[config.mk]
export PLATFORM = asap7
export DESIGN_NAME = mips_test_monitor
export DESIGN_NICKNAME = d
export VERILOG_FILES = /design/src/rtl/mips_test_monitor.sv
export SDC_FILE = /design/constraint.sdc
export NUM_CORES = 1
export LEC_CHECK = 0
export ABC_AREA = 1
export ABC_CLOCK_PERIOD_IN_PS = 960
export BUFFER_PORTS_ARGS = -buffer_cell BUFx2_ASAP7_75t_R
export CAP_MARGIN = 20
export CORE_MARGIN = 1.5
export CORE_UTILIZATION = 41
export CORNER = TC
export DETAILED_ROUTE_END_ITERATION = 10
export GPL_TIMING_DRIVEN = 0
export PLACE_DENSITY = 0.8
export SYNTH_ARGS = -nofsm -noshare
export SYNTH_HDL_FRONTEND = slang
export SYNTH_SLANG_ARGS = --single-unit
[constraint.sdc]
# times in ps, capacitances in fF
create_clock -name ph1 -period 960 [get_ports ph1]
set_input_delay 48 -clock ph1 [delete_from_list [all_inputs] [get_ports ph1]]
set_output_delay 48 -clock ph1 [all_outputs]
set_load 2 [all_outputs]
[src/rtl/mips_test_monitor.sv]
// mips_test_monitor: checks core data-memory writes against an expected (addr,data)
//   table, ends the run with pass/fail, and drives scheduled interrupt pulses.
// Latency: pass/fail is visible one cycle after the deciding write or timeout cycle.
// Backpressure: none; the monitor only observes the write bus and never stalls the core.
// Ports: ph1/reset clock and synchronous reset; start, mode_any, strict, timeout,
//   check_en, exp_addr, exp_data, irq_at configure a run; memwrite, dataadr,
//   writedata are the core write bus; interrupts, busy, done, pass, fail, hits,
//   cycle_count report status.
module mips_test_monitor #(
  parameter int NUM_CHECKS = 4,
  parameter int NUM_IRQ    = 8,
  parameter int CNT_W      = 32,
  parameter int IRQ_WIDTH  = 5
) (
  input  logic                    ph1,
  input  logic                    reset,
  input  logic                    start,
  input  logic                    mode_any,
  input  logic                    strict,
  input  logic [CNT_W-1:0]        timeout,
  input  logic [NUM_CHECKS-1:0]   check_en,
  input  logic [NUM_CHECKS*32-1:0] exp_addr,
  input  logic [NUM_CHECKS*32-1:0] exp_data,
  input  logic [NUM_IRQ*CNT_W-1:0] irq_at,
  input  logic                    memwrite,
  input  logic [31:0]             dataadr,
  input  logic [31:0]             writedata,
  output logic [NUM_IRQ-1:0]      interrupts,
  output logic                    busy,
  output logic                    done,
  output logic                    pass,
  output logic                    fail,
  output logic [NUM_CHECKS-1:0]   hits,
  output logic [CNT_W-1:0]        cycle_count
);

  typedef enum logic [1:0] {ST_IDLE, ST_RUN, ST_PASS, ST_FAIL} state_t;

  // Pulse width counter: loaded with IRQ_WIDTH-1 on the set edge, the line
  // drops on the edge where it has reached zero.
  localparam int                 IRQ_CW   = $clog2(IRQ_WIDTH + 1);
  localparam logic [IRQ_CW-1:0]  IRQ_LOAD = IRQ_CW'(IRQ_WIDTH - 1);

  state_t                             state_q, state_d;
  logic [NUM_CHECKS-1:0]              hits_q, hits_d;
  logic [CNT_W-1:0]                   cycle_count_q, cycle_count_d;
  logic [NUM_IRQ-1:0]                 interrupts_q, interrupts_d;
  logic [NUM_IRQ-1:0][IRQ_CW-1:0]     irq_cnt_q, irq_cnt_d;

  logic [NUM_CHECKS-1:0] avail;
  logic [NUM_CHECKS-1:0] ptr_oh;
  logic [NUM_CHECKS-1:0] addr_m;
  logic [NUM_CHECKS-1:0] data_m;
  logic [NUM_CHECKS-1:0] set_mask;
  logic                  strict_err;
  logic                  complete;

  // Per-entry address / data comparators shared by both matching modes.
  always_comb begin
    addr_m = '0;
    data_m = '0;
    for (int i = 0; i < NUM_CHECKS; i++) begin
      addr_m[i] = (dataadr == exp_addr[32*i +: 32]);
      data_m[i] = (writedata == exp_data[32*i +: 32]);
    end
  end

  // Entries still waiting for a write; the ordered pointer is the lowest one,
  // isolated as a one-hot mask with the x & -x trick.
  assign avail  = check_en & ~hits_q;
  assign ptr_oh = avail & (~avail + NUM_CHECKS'(1));

  always_comb begin
    set_mask   = '0;
    strict_err = 1'b0;
    if (state_q == ST_RUN && memwrite) begin
      if (mode_any) begin
        set_mask   = avail & addr_m & data_m;
        // Wrong data only if the address names some pending entry and no
        // pending entry at that address accepts the data.
        strict_err = (|(avail & addr_m)) && !(|set_mask);
      end else begin
        set_mask   = ptr_oh & addr_m & data_m;
        strict_err = |(ptr_oh & addr_m & ~data_m);
      end
    end
  end

  always_comb begin
    state_d       = state_q;
    hits_d        = hits_q;
    cycle_count_d = cycle_count_q;
    interrupts_d  = '0;
    irq_cnt_d     = irq_cnt_q;
    complete      = 1'b0;

    unique case (state_q)
      ST_RUN: begin
        hits_d   = hits_q | set_mask;
        complete = &(hits_d | ~check_en);
        if (complete) begin
          state_d = ST_PASS;
        end else if (strict && strict_err) begin
          state_d = ST_FAIL;
        end else if (timeout != '0 && cycle_count_q == timeout) begin
          state_d = ST_FAIL;
        end else begin
          // Still running: count (saturating) and advance interrupt pulses.
          // Leaving RUN keeps the count frozen and drops every line.
          if (cycle_count_q != '1) begin
            cycle_count_d = cycle_count_q + CNT_W'(1);
          end
          for (int i = 0; i < NUM_IRQ; i++) begin
            if (irq_at[CNT_W*i +: CNT_W] != '0 &&
                cycle_count_q == irq_at[CNT_W*i +: CNT_W]) begin
              interrupts_d[i] = 1'b1;
              irq_cnt_d[i]    = IRQ_LOAD;
            end else if (interrupts_q[i] && irq_cnt_q[i] != '0) begin
              interrupts_d[i] = 1'b1;
              irq_cnt_d[i]    = irq_cnt_q[i] - IRQ_CW'(1);
            end
          end
        end
      end
      default: ;
    endcase

    // start restarts from any state, including mid-run.
    if (start) begin
      state_d       = ST_RUN;
      hits_d        = '0;
      cycle_count_d = '0;
      interrupts_d  = '0;
    end
  end

  always_ff @(posedge ph1) begin
    if (reset) begin
      state_q       <= ST_IDLE;
      hits_q        <= '0;
      cycle_count_q <= '0;
      interrupts_q  <= '0;
      irq_cnt_q     <= '0;
    end else begin
      state_q       <= state_d;
      hits_q        <= hits_d;
      cycle_count_q <= cycle_count_d;
      interrupts_q  <= interrupts_d;
      irq_cnt_q     <= irq_cnt_d;
    end
  end

  assign interrupts  = interrupts_q;
  assign busy        = (state_q == ST_RUN);
  assign pass        = (state_q == ST_PASS);
  assign fail        = (state_q == ST_FAIL);
  assign done        = pass | fail;
  assign hits        = hits_q;
  assign cycle_count = cycle_count_q;

endmodule

* After elaboration in Yosys (flattened, before gate mapping)
Cells that the tools add are included.
** Word-level totals
- Register bits after elaboration :: 70
- Bits of input ports :: 618
- Output and inout bits :: 48
- Logic and storage cells :: 169
** Operators by class
- Add/sub/neg operators :: 10
- Equal/unequal tests :: 21
- Mux-type cells :: 41
- Bitwise gates (word level) :: 18
- Reductions and logical operators :: 66
** Operators with widths (number)
- 32-bit == test :: 17
- 32-bit nonzero test :: 9
- 3-bit two-way mux :: 16
- 5-bit AND reduction :: 9
- 32-bit by 1-bit adder with 32-bit output (second input constant) :: 1
- 32-bit != test (second input constant) :: 1
- 4-bit bitwise AND :: 7
- 3-bit nonzero test :: 9
- 3-bit by 1-bit subtractor with 3-bit output (second input constant) :: 8
- 1-bit logical AND :: 20
- 1-bit two-way mux :: 20
- 2-bit nonzero test :: 9
- 4-bit inverter :: 4
- 4-bit OR reduction :: 3
- 4-bit two-way mux :: 2
- 4-bit bitwise OR :: 2
- 2-bit two-way mux :: 3
- 6-bit OR reduction :: 1
- 4-bit by 1-bit adder with 4-bit output (second input constant) :: 1
- 2-bit == test (second input constant) :: 2
- 1-bit inverter :: 4
- 2-bit AND reduction :: 2
- 4-bit AND reduction :: 1
- 4-bit nonzero test :: 1
- 4 further kinds :: 4

* Depth between registers and ports, before layout
Gate-level depths: netlist of run 1.
- Depth in word-level cells :: 15
- Mapped depth :: 18

* Worst setup path before layout of run 1
No wires, ideal clock.
- Path type :: input -> register
- Start point :: input port writedata[12]
- End point :: register interrupts_q[6], in the netlist interrupts[6]
- Arrival time :: 372.9 ps
- Required time :: 939.8 ps
- Slack :: 566.9 ps
- Stages :: 16
- Path buffers :: 2
- Path through :: BUFx3 -> XOR2x1 -> NOR2x1 -> NAND2x1 -> NOR2x1 -> NAND2x1 -> NOR2x1 -> NAND2x1 -> AOI21x1 -> AOI21x1 -> INVx2 -> NAND2x1 -> OAI21x1 -> NOR2x2 -> BUFx6f -> AND3x2
** On the way
- Cells in the longest elaborated chain, start to end :: 9
** Ends and longest elaborated chain
- start, declared :: line 27 : input logic [31:0] writedata,
- 32-bit == test :: line 64 : data_m[i] = (writedata == exp_data[32*i +: 32]);
- 4-bit bitwise AND :: line 78 : set_mask = avail & addr_m & data_m;
- 4-bit OR reduction :: line 81 : strict_err = (|(avail & addr_m)) && !(|set_mask);
- 1-bit logical NOT :: line 81
- 1-bit logical AND :: line 81
- 1-bit two-way mux :: line 77 : if (mode_any) begin
- 1-bit two-way mux :: line 76 : if (state_q == ST_RUN && memwrite) begin
- 1-bit logical AND :: line 103 : end else if (strict && strict_err) begin
- 6-bit OR reduction (no line) *
- end signal, assigned :: line 148 : interrupts_q <= interrupts_d;
- end, declared :: line 47 : logic [NUM_IRQ-1:0] interrupts_q, interrupts_d;
Mark *: on every way between the ends. The rest lies on a longest branch, timed or not.
A chain may end at the register's enable or synchronous reset.

* Worst setup path after layout of run 1
- Start point :: register cycle_count_q[0], in the netlist cycle_count[0]
- End point :: register cycle_count_q[22], in the netlist cycle_count[22]
** On the way
- Cells in the longest elaborated chain, start to end :: 4
** Ends and longest elaborated chain
- start, declared :: line 46 : logic [CNT_W-1:0] cycle_count_q, cycle_count_d;
- start signal, assigned :: line 147 : cycle_count_q <= cycle_count_d;
- parallel branches: the longest is 4 deep, another holds 32-bit by 1-bit adder with 32-bit output
Several ways; the timed one is not identified.

==> flow_metrics.tcl, run 1 <==
set metrics [dict create \
    drtPass1Iterations 4 \
    netlist_area_um2 244 \
    remaining_drc_errors 0 \
    postSynthRegisterBits 70 \
    vias 20800 \
    layout-drive-gt1-share_pct 49.3 \
    fp.dieW_um 27.4 \
    arrival_time_at_the_worst_endpoint_ps 495 \
    finalWirelength_um 8620 \
    report.final.hold_viol_count 0 \
    depth_of_the_most_critical_reg_to_reg_path 12 \
    gpl.final_weighted_congestion 0.690 \
    yosys.area.top_type "XOR2x2_ASAP7_75t_R" \
    run_status "finished clean" \
    tightest_slew_ps 110 \
    power.sequential.fraction_pct 21.5 \
    die_height_um 27.4 \
    period_share_pct 46.6 \
    syn_avg_cell_area_um2 0.120 \
    initial_core_util_pct 41.6 \
    num_rows 89 \
    worstSetupStartpointType "flip-flop" \
    antenna_cells_inserted 0 \
    post-synth-top-area-fraction_pct 19.5 \
    dp_slack_ps 505 \
    synth_adder_area_share_pct 0 \
    grt_first_pass_wirelength_um 12200 \
    reg2reg_to "cycle_count[22]" \
    layout_commonest_cell "BUFx2_ASAP7_75t_R" \
    synth_top_flop_cell "DFFHQNx1_ASAP7_75t_R" \
    holdCritPathClass "in2reg" \
    io_pins 666 \
    syn2layout_area_growth_pct 22.0 \
    synth.net_count 2642 \
    cts-buffers-inserted 9 \
    critical_path.endpoint_type "flip-flop" \
    post_synth_num_cell_types 38 \
    cts_tree "done" \
    grt_start_max_net_pins 13 \
    fin_total_pwr_uw 404 \
    via_per_inst 7.34 \
    portion_of_total_power_attributed_to_the_clock_network_pct 24.1 \
    core-area_um2 585 \
    numPortBuffers 622 \
    cts.root.buffer_cell "BUFx8_ASAP7_75t_R" \
    path_delay_family "simple AND/OR/NAND/NOR gates" \
    synth.area.top_cells "XOR2x2_ASAP7_75t_R, XNOR2x2_ASAP7_75t_R, NOR2x1_ASAP7_75t_R, DFFHQNx1_ASAP7_75t_R, NAND2x1_ASAP7_75t_R" \
    cellLeakagePower_uw 0.240 \
    cellPowerDensity_nw_per_um2 1360 \
    yosys_warnings 1 \
    final_antenna_net_count 0 \
    worstSkewPairLatency_ps 55 \
    setup_viol 0 \
    grtUsageTotal_pct 13.3 \
    hpwl_after_dpl_um 7770 \
    timing.critical_path.slowest_cell_delay_ps 69 \
    critPathSlowestCell "DFFHQNx1_ASAP7_75t_R" \
    rsz_0062_raised_after_global_routing "false" \
    total_overflow_reported_by_the_global_router 0 \
    netSwitchingPower_uw 139 \
    cts_sinks 70 \
    dr.first_iter.drc_count 278 \
    fin_tns_setup_ps 0 \
    syn-instance-count 2024 \
    postCtsResizedCells 0 \
    maxClockFrequency_mhz 2230 \
    synth_compound_gate_area_share_pct 12.0 \
    dieArea_um2 749 \
    routedWlPerCell_um 3.03 \
    synth_simple_gate_area_share_pct 34.2 \
    report.final.slew_viol_count 0 \
    commonest_cells_after_routing_fill_and_taps_aside "BUFx2_ASAP7_75t_R, XOR2x2_ASAP7_75t_R, NOR2x1_ASAP7_75t_R" \
    vdd_ir_drop_max_mv 0.859 \
    h-tree-depth 3 \
    timing.setup.critical_path_class "reg2reg" \
    worst_hold_path.endpoint "irq_cnt_q[14]" \
    max_slew_margin_pct 65.8 \
    clock_tree.buffer_depth 2 \
    cp.required_ps 1007 \
    first_global_vias 20000 \
    worst-path-buf-inv 3 \
    cell_internal_pwr_uw 265 \
    dominant_combinational_cell_family_by_area_after_synthesis "XOR/XNOR gates" \
    synth_xor_area_share_pct 37.1 \
    synthArstFlopShare_pct 0 \
    min-delay-start "reset" \
    holdPathStages 2 \
    setup_slack_ps 512 \
    drv_cap 0 \
    cts_hold_repair.buffers 0 \
    post-route-min-period_ps 448 \
    crit_path_top_cell_by_count "AND3x1_ASAP7_75t_R" \
    combinational_fraction_of_design_power_pct 54.4 \
    reg2reg_from "cycle_count[0]" \
    timing.critical_path.cells "NOR2x1 > AND3x1 > NAND2x1 > NOR2x1 > AND3x1 > AND5x2 > AND3x1 > BUFx2 > INVx2 > BUFx3 > NAND3x1 > AOI21x1" \
    synth-seq-area-share_pct 8.38 \
    cts_setup_buffers 0 \
    finalClockSkew_ps 4.41 \
    path_max_fanout 10 \
    switching_share_pct 34.5 \
    clkSlewWorstSetupHoldPaths_ps 17 \
    design.final.nets 3275 \
    r2r_slack_ps 512 \
]
[power groups by stage]
stage	combinational, uW	clock, uW	sequential (uW)
global placement	216	0	89.9
finish	220	97.5	86.9
detailed placement	219	0	89.9
global route	228	101	86.7
floorplan	146	0	89.8
CTS	220	98.3	86.9
[metal layers]
metal  vias to the layer above  routed length, um  track usage [%]
M1                        7694                  -                -
M2                       10800               2470             24.0
M3                        1904               4000             26.9
M4                         433               1260             6.19
M5                           2                890             8.20
M6                           0                  0                0
M7                           -                  0                0
[logic make-up after synthesis]
logic type	count (synthesis)
buffers and inverters	320
and+or+nand+nor	840
DFF	70
xor gates and xnor gates	556
AOI/OAI and AO/OA	238
[cells in the mapped netlist (11+ instances only)]
library cell          count
AND2x2_ASAP7_75t_R       56
AND3x1_ASAP7_75t_R       35
AND4x1_ASAP7_75t_R       37
AND5x1_ASAP7_75t_R       15
AO21x1_ASAP7_75t_R       14
AOI21x1_ASAP7_75t_R      67
AOI22x1_ASAP7_75t_R      36
BUFx2_ASAP7_75t_R        45
BUFx3_ASAP7_75t_R        21
BUFx6f_ASAP7_75t_R       22
DFFHQNx1_ASAP7_75t_R     70
INVx1_ASAP7_75t_R       204
INVx2_ASAP7_75t_R        12
NAND2x1_ASAP7_75t_R     233
NAND3x1_ASAP7_75t_R      75
NOR2x1_ASAP7_75t_R      259
NOR3x1_ASAP7_75t_R       11
OA21x2_ASAP7_75t_R       19
OAI21x1_ASAP7_75t_R      65
OAI22x1_ASAP7_75t_R      32
OR4x1_ASAP7_75t_R        63
OR5x1_ASAP7_75t_R        35
XNOR2x1_ASAP7_75t_R      29
XNOR2x2_ASAP7_75t_R     174
XOR2x1_ASAP7_75t_R       57
XOR2x2_ASAP7_75t_R      296
[metrics by stage]
| step | std cells | utilization (%) | hold slack (ps) | cell area, um^2 |
|---|---|---|---|---|
| 3_3_place_gp | 2824 | 50.3 | 67.1 | 294 |
| 5_1_grt | 2840 | 50.8 | 9.59 | 297 |
| 4_1_cts | 2840 | 50.8 | 9.27 | 297 |
| 6_report | 2840 | 50.8 | 10.8 | 297 |
| 2_1_floorplan | 2024 | - | 63.7 | 244 |
| 3_5_place_dp | 2824 | 50.3 | 66.9 | 294 |
[flip-flops by register name (all words and copies together) (netlist names)]
register,flops
cycle_count,32
state_q,2
hits,4
irq_cnt_q,24
interrupts,8
[worst max path at each step]
| stage | startpoint | end | slack [ps] | cells after the start |
|---|---|---|---|---|
| detailed placement | writedata[20] | interrupts[4] | 505 | 15 |
| floorplan | writedata[12] | interrupts[6] | 567 | 16 |
| finish | cycle_count[0] | cycle_count[22] | 512 | 12 |
| global route | cycle_count[1] | cycle_count[6] | 499 | 14 |
| CTS | cycle_count[1] | interrupts[6] | 513 | 13 |
| global placement | writedata[20] | interrupts[4] | 506 | 15 |
[worst reg2reg max path, delay by kind of cell (launching register included)]
family          cells  stage delay (ps)
compound gates      1               11
flops               1               69
buf+inv             3               89
simple gates        8              271
[final cells by class]
cell class	instances	area, um^2
repair buffers	622	45.3
clock buffers	14	2.84
fillers	2830	288
multi-input cells	1634	203
well taps	178	5.19
clock inverters	2	0.175
flip-flops and latches	70	20.4
inverters	220	9.93
plain buffers	100	10.5
(Power assumes the default switching activity.)
==> inputs of run 2 (changes only) <==
ABC_AREA = 0   (was 1)
ABC_CLOCK_PERIOD_IN_PS = 370   (was 960)
PLACE_DENSITY = 0.87   (was 0.8)
clock period = 370 ps   (was 960 ps; I/O delays follow)
==> run 2 against run 1 <==
  * The flow now finishes with violations (setup timing)
  * First-iteration DRC count grew 27%
  * Clock power grew 62%
  * Combinational power grew 100%
  * Via count shrank 11%
  * Die area shrank 25%
  * Cell count shrank 21%
  * Critical path type unchanged
  * Largest cell class unchanged
==> flow_metrics.tcl, run 2 <==
set metrics [dict create \
    wirelength_m2_um 2130 \
    grtUsageTotal_pct 16.1 \
    worstSkewPairLatency_ps 67 \
    synth.area.top_cells "XOR2x2_ASAP7_75t_R, XNOR2x2_ASAP7_75t_R, DFFHQNx1_ASAP7_75t_R, OR4x1_ASAP7_75t_R, OR5x1_ASAP7_75t_R" \
    arrival_time_at_the_worst_endpoint_ps 497 \
    h-tree-depth 3 \
    holdCritPathClass "in2reg" \
    worstSetupStartpointType "flip-flop" \
    netlist_area_um2 175 \
    postSynthRegisterBits 70 \
    holdPathStages 3 \
    vdd_ir_drop_max_mv 1.95 \
    run_status "finished, violations left" \
    grt_start_max_net_pins 13 \
    timing.setup.critical_path_class "reg2reg" \
    syn_avg_cell_area_um2 0.129 \
    cellLeakagePower_uw 0.209 \
    failing_checks "setup timing" \
    synth_adder_area_share_pct 0 \
    synth_top_flop_cell "DFFHQNx1_ASAP7_75t_R" \
    reg2reg_to "cycle_count[23]" \
    r2r_slack_ps -64 \
    synth-seq-area-share_pct 11.7 \
    layout-drive-gt1-share_pct 66.2 \
    worst_hold_path.endpoint "irq_cnt_q[8]" \
    syn2layout_area_growth_pct 37.1 \
    synth_xor_area_share_pct 43.9 \
    clock_tree.buffer_depth 2 \
    die_height_um 23.6 \
    clkSlewWorstSetupHoldPaths_ps 24 \
    tightest_slew_ps 77.6 \
    m3_length_um 3590 \
    post-route-util_pct 56.6 \
    drv_cap 0 \
    via_per_inst 8.27 \
    placed_area_um2 228 \
    syn-instance-count 1352 \
    numPortBuffers 665 \
    min-delay-start "reset" \
    yosys_warnings 1 \
    final_antenna_net_count 0 \
    startpoint "hits[0]" \
    finalWirelength_um 7970 \
    critical_path.endpoint_type "flip-flop" \
    fp.dieW_um 23.6 \
    period_share_pct 117 \
    hpwl_after_dpl_um 6800 \
    yosys.area.top_type "XOR2x2_ASAP7_75t_R" \
    dominant_combinational_cell_family_by_area_after_synthesis "XOR/XNOR gates" \
    depth_of_the_most_critical_reg_to_reg_path 13 \
    antenna_cells_inserted 0 \
    setup_slack_ps -64.2 \
    synth_compound_gate_area_share_pct 14.6 \
    cts-buffers-inserted 9 \
    drtPass1Iterations 4 \
    commonest_cells_after_routing_fill_and_taps_aside "BUFx2_ASAP7_75t_R, XOR2x2_ASAP7_75t_R, XNOR2x2_ASAP7_75t_R" \
    reg2reg_from "hits[0]" \
    cellPowerDensity_nw_per_um2 3440 \
    vias 18600 \
    path_max_fanout 6 \
    core-area_um2 423 \
    finalInstanceArea_um2 240 \
    grt_first_pass_wirelength_um 10900 \
    layout_commonest_cell "BUFx2_ASAP7_75t_R" \
    report.final.hold_viol_count 0 \
    gpl.final_weighted_congestion 0.695 \
    largest_reg_flops 32 \
    fin_total_pwr_uw 824 \
    remaining_drc_errors 0 \
    synth.net_count 1970 \
    synth_simple_gate_area_share_pct 24.1 \
    dieArea_um2 559 \
    routedWlPerCell_um 3.55 \
    total_overflow_reported_by_the_global_router 0 \
    finalClockSkew_ps 5.33 \
    initial_core_util_pct 41.3 \
    library_cell_with_the_highest_instance_count_after_synthesis "XOR2x2_ASAP7_75t_R" \
    setup_viol 64 \
    post-route-min-period_ps 434 \
    post-synth-top-area-fraction_pct 22.8 \
    cts_tree "done" \
    dr.first_iter.drc_count 353 \
    num_rows 76 \
    rsz_0062_raised_after_global_routing "true" \
    design.final.nets 2708 \
    cts.root.buffer_cell "BUFx4_ASAP7_75t_R" \
    maxClockFrequency_mhz 2300 \
    max_slew_margin_pct 75.7 \
    post_synth_num_cell_types 36 \
    cts_sinks 70 \
    cp.required_ps 433 \
    io_pins 666 \
    synthArstFlopShare_pct 0 \
    synth.cells.most_frequent "XOR2x2_ASAP7_75t_R, XNOR2x2_ASAP7_75t_R, OR4x1_ASAP7_75t_R" \
    first_global_vias 17700 \
    detailroute.wirelength.m4_um 1510 \
    report.final.slew_viol_count 0 \
]
run 2: changes by cell type after synthesis, sizes merged, moves of 75 or more:
cell,previous run,this run
INV,220,134
NOR2,261,14
NAND3,75,0
XOR2,353,248
OR4,63,167
NAND2,236,32
run 2: repair_timing:
item	4_1_cts	5_1_grt
hold endpoints to repair	1	0
pin swaps	53	37
setup buffers	47	9
resized for setup	111	14
hold buffers	2	0
gates cloned	10	0
endpoints found under the setup margin	65	64
run 2: area by class of cell:
type,instances,area [um^2]
clock inverter,4,0.350
multi-input combinational,1092,145
tap,152,4.43
inverter,134,5.93
sequential,70,20.5
clock buffer,11,1.33
fill,1917,184
timing repair buffer,729,55.8
buffer,54,5.92
run 2: power breakdown:
part / switching [uW] / total (uW) / internal [uW]
clock network: 85.8 / 158 / 71.8
logic: 168 / 443 / 275
registers: 0.296 / 223 / 223
total: 254 / 824 / 570
run 2: per-layer routing:
layer / vias up / track usage (%) / share of wire, %
M1: 6362 / - / -
M3: 2342 / 32.3 / 45
M6: 2 / 0.0110 / 0.038
M2: 9289 / 29.0 / 27
M4: 561 / 9.35 / 19
M5: 10 / 8.56 / 9.3
M7: - / 0.0201 / 0
run 2: per-stage QoR:
step | instances | setup TNS, ps | worst slack [ps] | hold WS (ps)
CTS | 2241 | -2495 | -61.7 | 0.989
finish | 2246 | -3202 | -64.2 | 2.37
global route | 2246 | -3521 | -67.9 | 0.510
floorplan | 1352 | -3033 | -93.2 | 29.4
detailed placement | 2169 | -7089 | -146 | 51.1
global placement | 2169 | -6908 | -143 | 50.6
run 2: worst max-delay path: stages (launching register included):
cell,delay (ps)
DFFHQNx1_ASAP7_75t_R,60
NAND2x1_ASAP7_75t_R,23
AO21x1_ASAP7_75t_R,19
AO221x1_ASAP7_75t_R,20
OR4x1_ASAP7_75t_R,24
BUFx3_ASAP7_75t_R,22
NOR3x1_ASAP7_75t_R,15
AO221x1_ASAP7_75t_R,33
OA211x2_ASAP7_75t_R,38
BUFx3_ASAP7_75t_R,22
AO211x2_ASAP7_75t_R,36
BUFx6f_ASAP7_75t_R,26
OR5x1_ASAP7_75t_R,50
OA211x2_ASAP7_75t_R,40
run 2: how the worst max path moves through the flow:
stage,end,slack (ps),cells after the start
detailed placement,interrupts[5],-146,12
finish,cycle_count[23],-64,13
floorplan,cycle_count[30],-93,10
CTS,cycle_count[30],-62,10
global route,cycle_count[23],-68,13
global placement,interrupts[5],-143,12
run 2: logic make-up after synthesis:
kind of cell | Yosys count
XOR/XNOR | 478
AND/OR/NAND/NOR | 417
AO/OA/AOI/OAI | 196
buffers and inverters | 191
flip-flops | 70
==> inputs of run 3 (changes only) <==
==> constraint.sdc (replaced) <==
# times in ps, capacitances in fF
create_clock -name ph1 -period 370 [get_ports ph1]
set_input_delay 37 -clock ph1 [delete_from_list [all_inputs] [get_ports ph1]]
set_output_delay 37 -clock ph1 [all_outputs]
set_load 2 [all_outputs]
==> run 3 against run 2 <==
  * The flow still finishes with violations (setup timing)
  * Register-to-register slack about the same
  * Routed wire length up 1.0%
  * Maximum frequency up 0.12%
  * Sequential cell count unchanged
  * Clock-buffer cell count up 1
  * Cell count down 0.40%
  * Critical path depth down 3
  * Largest power group unchanged
  * Setup slack better by 0.52 ps
  * Final area down 0.39%
  * Non-clock buffer count down 9
==> flow_metrics.tcl, run 3 (synthesis results as in run 2) <==
set metrics [dict create \
    dp_slack_ps -167 \
    path_depth 10 \
    fp.dieW_um 23.6 \
    placed_area_um2 228 \
    switching_share_pct 29.8 \
    finalInstanceArea_um2 239 \
    grt_first_pass_wirelength_um 10800 \
    period_share_pct 117 \
    setup_viol 64 \
    cts_tree "done" \
    antenna_cells_inserted 0 \
    grtUsageTotal_pct 16.1 \
    combinational_fraction_of_design_power_pct 50.4 \
    holdPathStages 3 \
    num_rows 76 \
    clock_tree.buffer_depth 2 \
    cellLeakagePower_uw 0.207 \
    critPathSlowestCell "DFFHQNx2_ASAP7_75t_R" \
    clkSlewWorstSetupHoldPaths_ps 25 \
    dieArea_um2 559 \
    vias 18500 \
    worst-path-buf-inv 1 \
    maxClockFrequency_mhz 2310 \
    commonest_cells_after_routing_fill_and_taps_aside "BUFx2_ASAP7_75t_R, XOR2x2_ASAP7_75t_R, XNOR2x2_ASAP7_75t_R" \
    layout_commonest_cell "BUFx2_ASAP7_75t_R" \
    worst_hold_path.endpoint "state_q[0]" \
    vdd_ir_drop_max_mv 2.01 \
    tightest_slew_ps 83.4 \
    dr.first_iter.drc_count 397 \
    total_overflow_reported_by_the_global_router 0 \
    routedWlPerCell_um 3.60 \
    critical_path.endpoint_type "flip-flop" \
    first_global_vias 17500 \
    remaining_drc_errors 0 \
    grt_start_max_net_pins 14 \
    core-area_um2 423 \
    report.final.slew_viol_count 0 \
    holdCritPathClass "in2reg" \
    cts.root.buffer_cell "BUFx4_ASAP7_75t_R" \
    path_delay_family "simple AND/OR/NAND/NOR gates" \
    detailroute.wirelength.m4_um 1490 \
    top_signal_layer_used "M6" \
    netSwitchingPower_uw 258 \
    setup_slack_ps -63.7 \
    worstSkewPairLatency_ps 68 \
    min-delay-start "start" \
    drtPass1Iterations 4 \
    die_height_um 23.6 \
    failing_checks "setup timing" \
    reg2reg_from "cycle_count[0]" \
    gpl.final_weighted_congestion 0.687 \
    reg2reg_to "cycle_count[30]" \
    power.sequential.fraction_pct 25.7 \
    drv_cap 0 \
    io_pins 666 \
    largest_reg_flops 32 \
    cts-buffers-inserted 9 \
    finalWirelength_um 8060 \
    finalClockSkew_ps 6.20 \
    run_status "finished, violations left" \
    syn2layout_area_growth_pct 36.5 \
    wirelength_m2_um 2190 \
    portion_of_total_power_attributed_to_the_clock_network_pct 23.9 \
    max_slew_margin_pct 73.9 \
    rsz_0062_raised_after_global_routing "true" \
    h-tree-depth 3 \
    r2r_slack_ps -64 \
    report.final.hold_viol_count 0 \
    fin_tns_setup_ps -3119 \
    initial_core_util_pct 41.3 \
    arrival_time_at_the_worst_endpoint_ps 491 \
    path_max_fanout 4 \
    depth_of_the_most_critical_reg_to_reg_path 10 \
    timing.setup.critical_path_class "reg2reg" \
    design.final.nets 2698 \
    worstSetupStartpointType "flip-flop" \
    numPortBuffers 665 \
    layout-drive-gt1-share_pct 65.9 \
    timing.critical_path.cells "OR4x1 > OR5x1 > OR3x1 > OR5x1 > OR2x2 > OR4x1 > OR3x1 > INVx2 > AND5x1 > AO21x2" \
    final_antenna_net_count 0 \
    m3_length_um 3630 \
    cellPowerDensity_nw_per_um2 3630 \
    timing.critical_path.slowest_cell_delay_ps 64 \
    cell_internal_pwr_uw 608 \
    via_per_inst 8.28 \
    hpwl_after_dpl_um 6800 \
    cp.required_ps 427 \
    cts_sinks 70 \
    post-route-min-period_ps 434 \
]
-- run 3: cell types whose count changed in the layout (fill, tap and decap cells not counted), sizes merged --
cell | before | now
AO211 | 2 | 1
BUF | 794 | 786
-- run 3: final cells by class --
cell class              instances  area, um^2
inverters                     134        5.90
well taps                     152        4.43
plain buffers                  52        5.76
clock inverters                 4       0.365
fillers                      1880         185
multi-input cells            1091         145
repair buffers                722        54.5
flip-flops and latches         70        20.5
clock buffers                  12        2.00
-- run 3: how the worst max path moves through the flow --
stage	start	end	slack (ps)
after global routing	hits[2]	irq_cnt_q[12]	-68
final	cycle_count[0]	cycle_count[30]	-64
after CTS	cycle_count[0]	cycle_count[30]	-68
after floorplan	cycle_count[0]	cycle_count[30]	-93
after global placement	writedata[1]	interrupts[5]	-163
after detailed placement	writedata[1]	interrupts[5]	-167
-- run 3: power by group through the flow --
stage | logic [uW] | registers (uW) | clock network (uW)
6_report | 436 | 223 | 207
5_1_grt | 447 | 223 | 214
4_1_cts | 422 | 223 | 205
3_5_place_dp | 409 | 233 | 0
3_3_place_gp | 404 | 233 | 0
2_1_floorplan | 225 | 233 | 0
-- run 3: what timing repair did --
item,CTS,global route
pin swaps,35,40
gates cloned,5,2
hold buffers,1,0
endpoints found under the hold margin,1,0
setup buffers,29,22
gates resized for setup,62,37
endpoints found under the setup margin,65,65
-- run 3: worst reg2reg max path: cells and delay by family (launching register included) --
family	cells	stage delay, ps
AO/OA/AOI/OAI	1	20
flip-flops	1	64
buffers and inverters	1	14
AND/OR/NAND/NOR	8	327
-- run 3: layer usage --
layer	up-vias	global-route usage (%)
M2	9339	29.6
M7	-	0
M4	536	8.73
M1	6340	-
M5	6	8.81
M3	2304	32.0
M6	0	0
-- run 3: stage by stage --
| step | hold WS, ps | cells | utilization, % | total power [uW] |
|---|---|---|---|---|
| final | 15.2 | 2237 | 56.4 | 867 |
| after global routing | 12.3 | 2237 | 56.4 | 883 |
| after CTS | 14.4 | 2219 | 55.7 | 851 |
| after detailed placement | 58.6 | 2169 | 53.9 | 642 |
| after global placement | 58.8 | 2169 | 53.9 | 638 |
| after floorplan | 47.9 | 1352 | - | 458 |
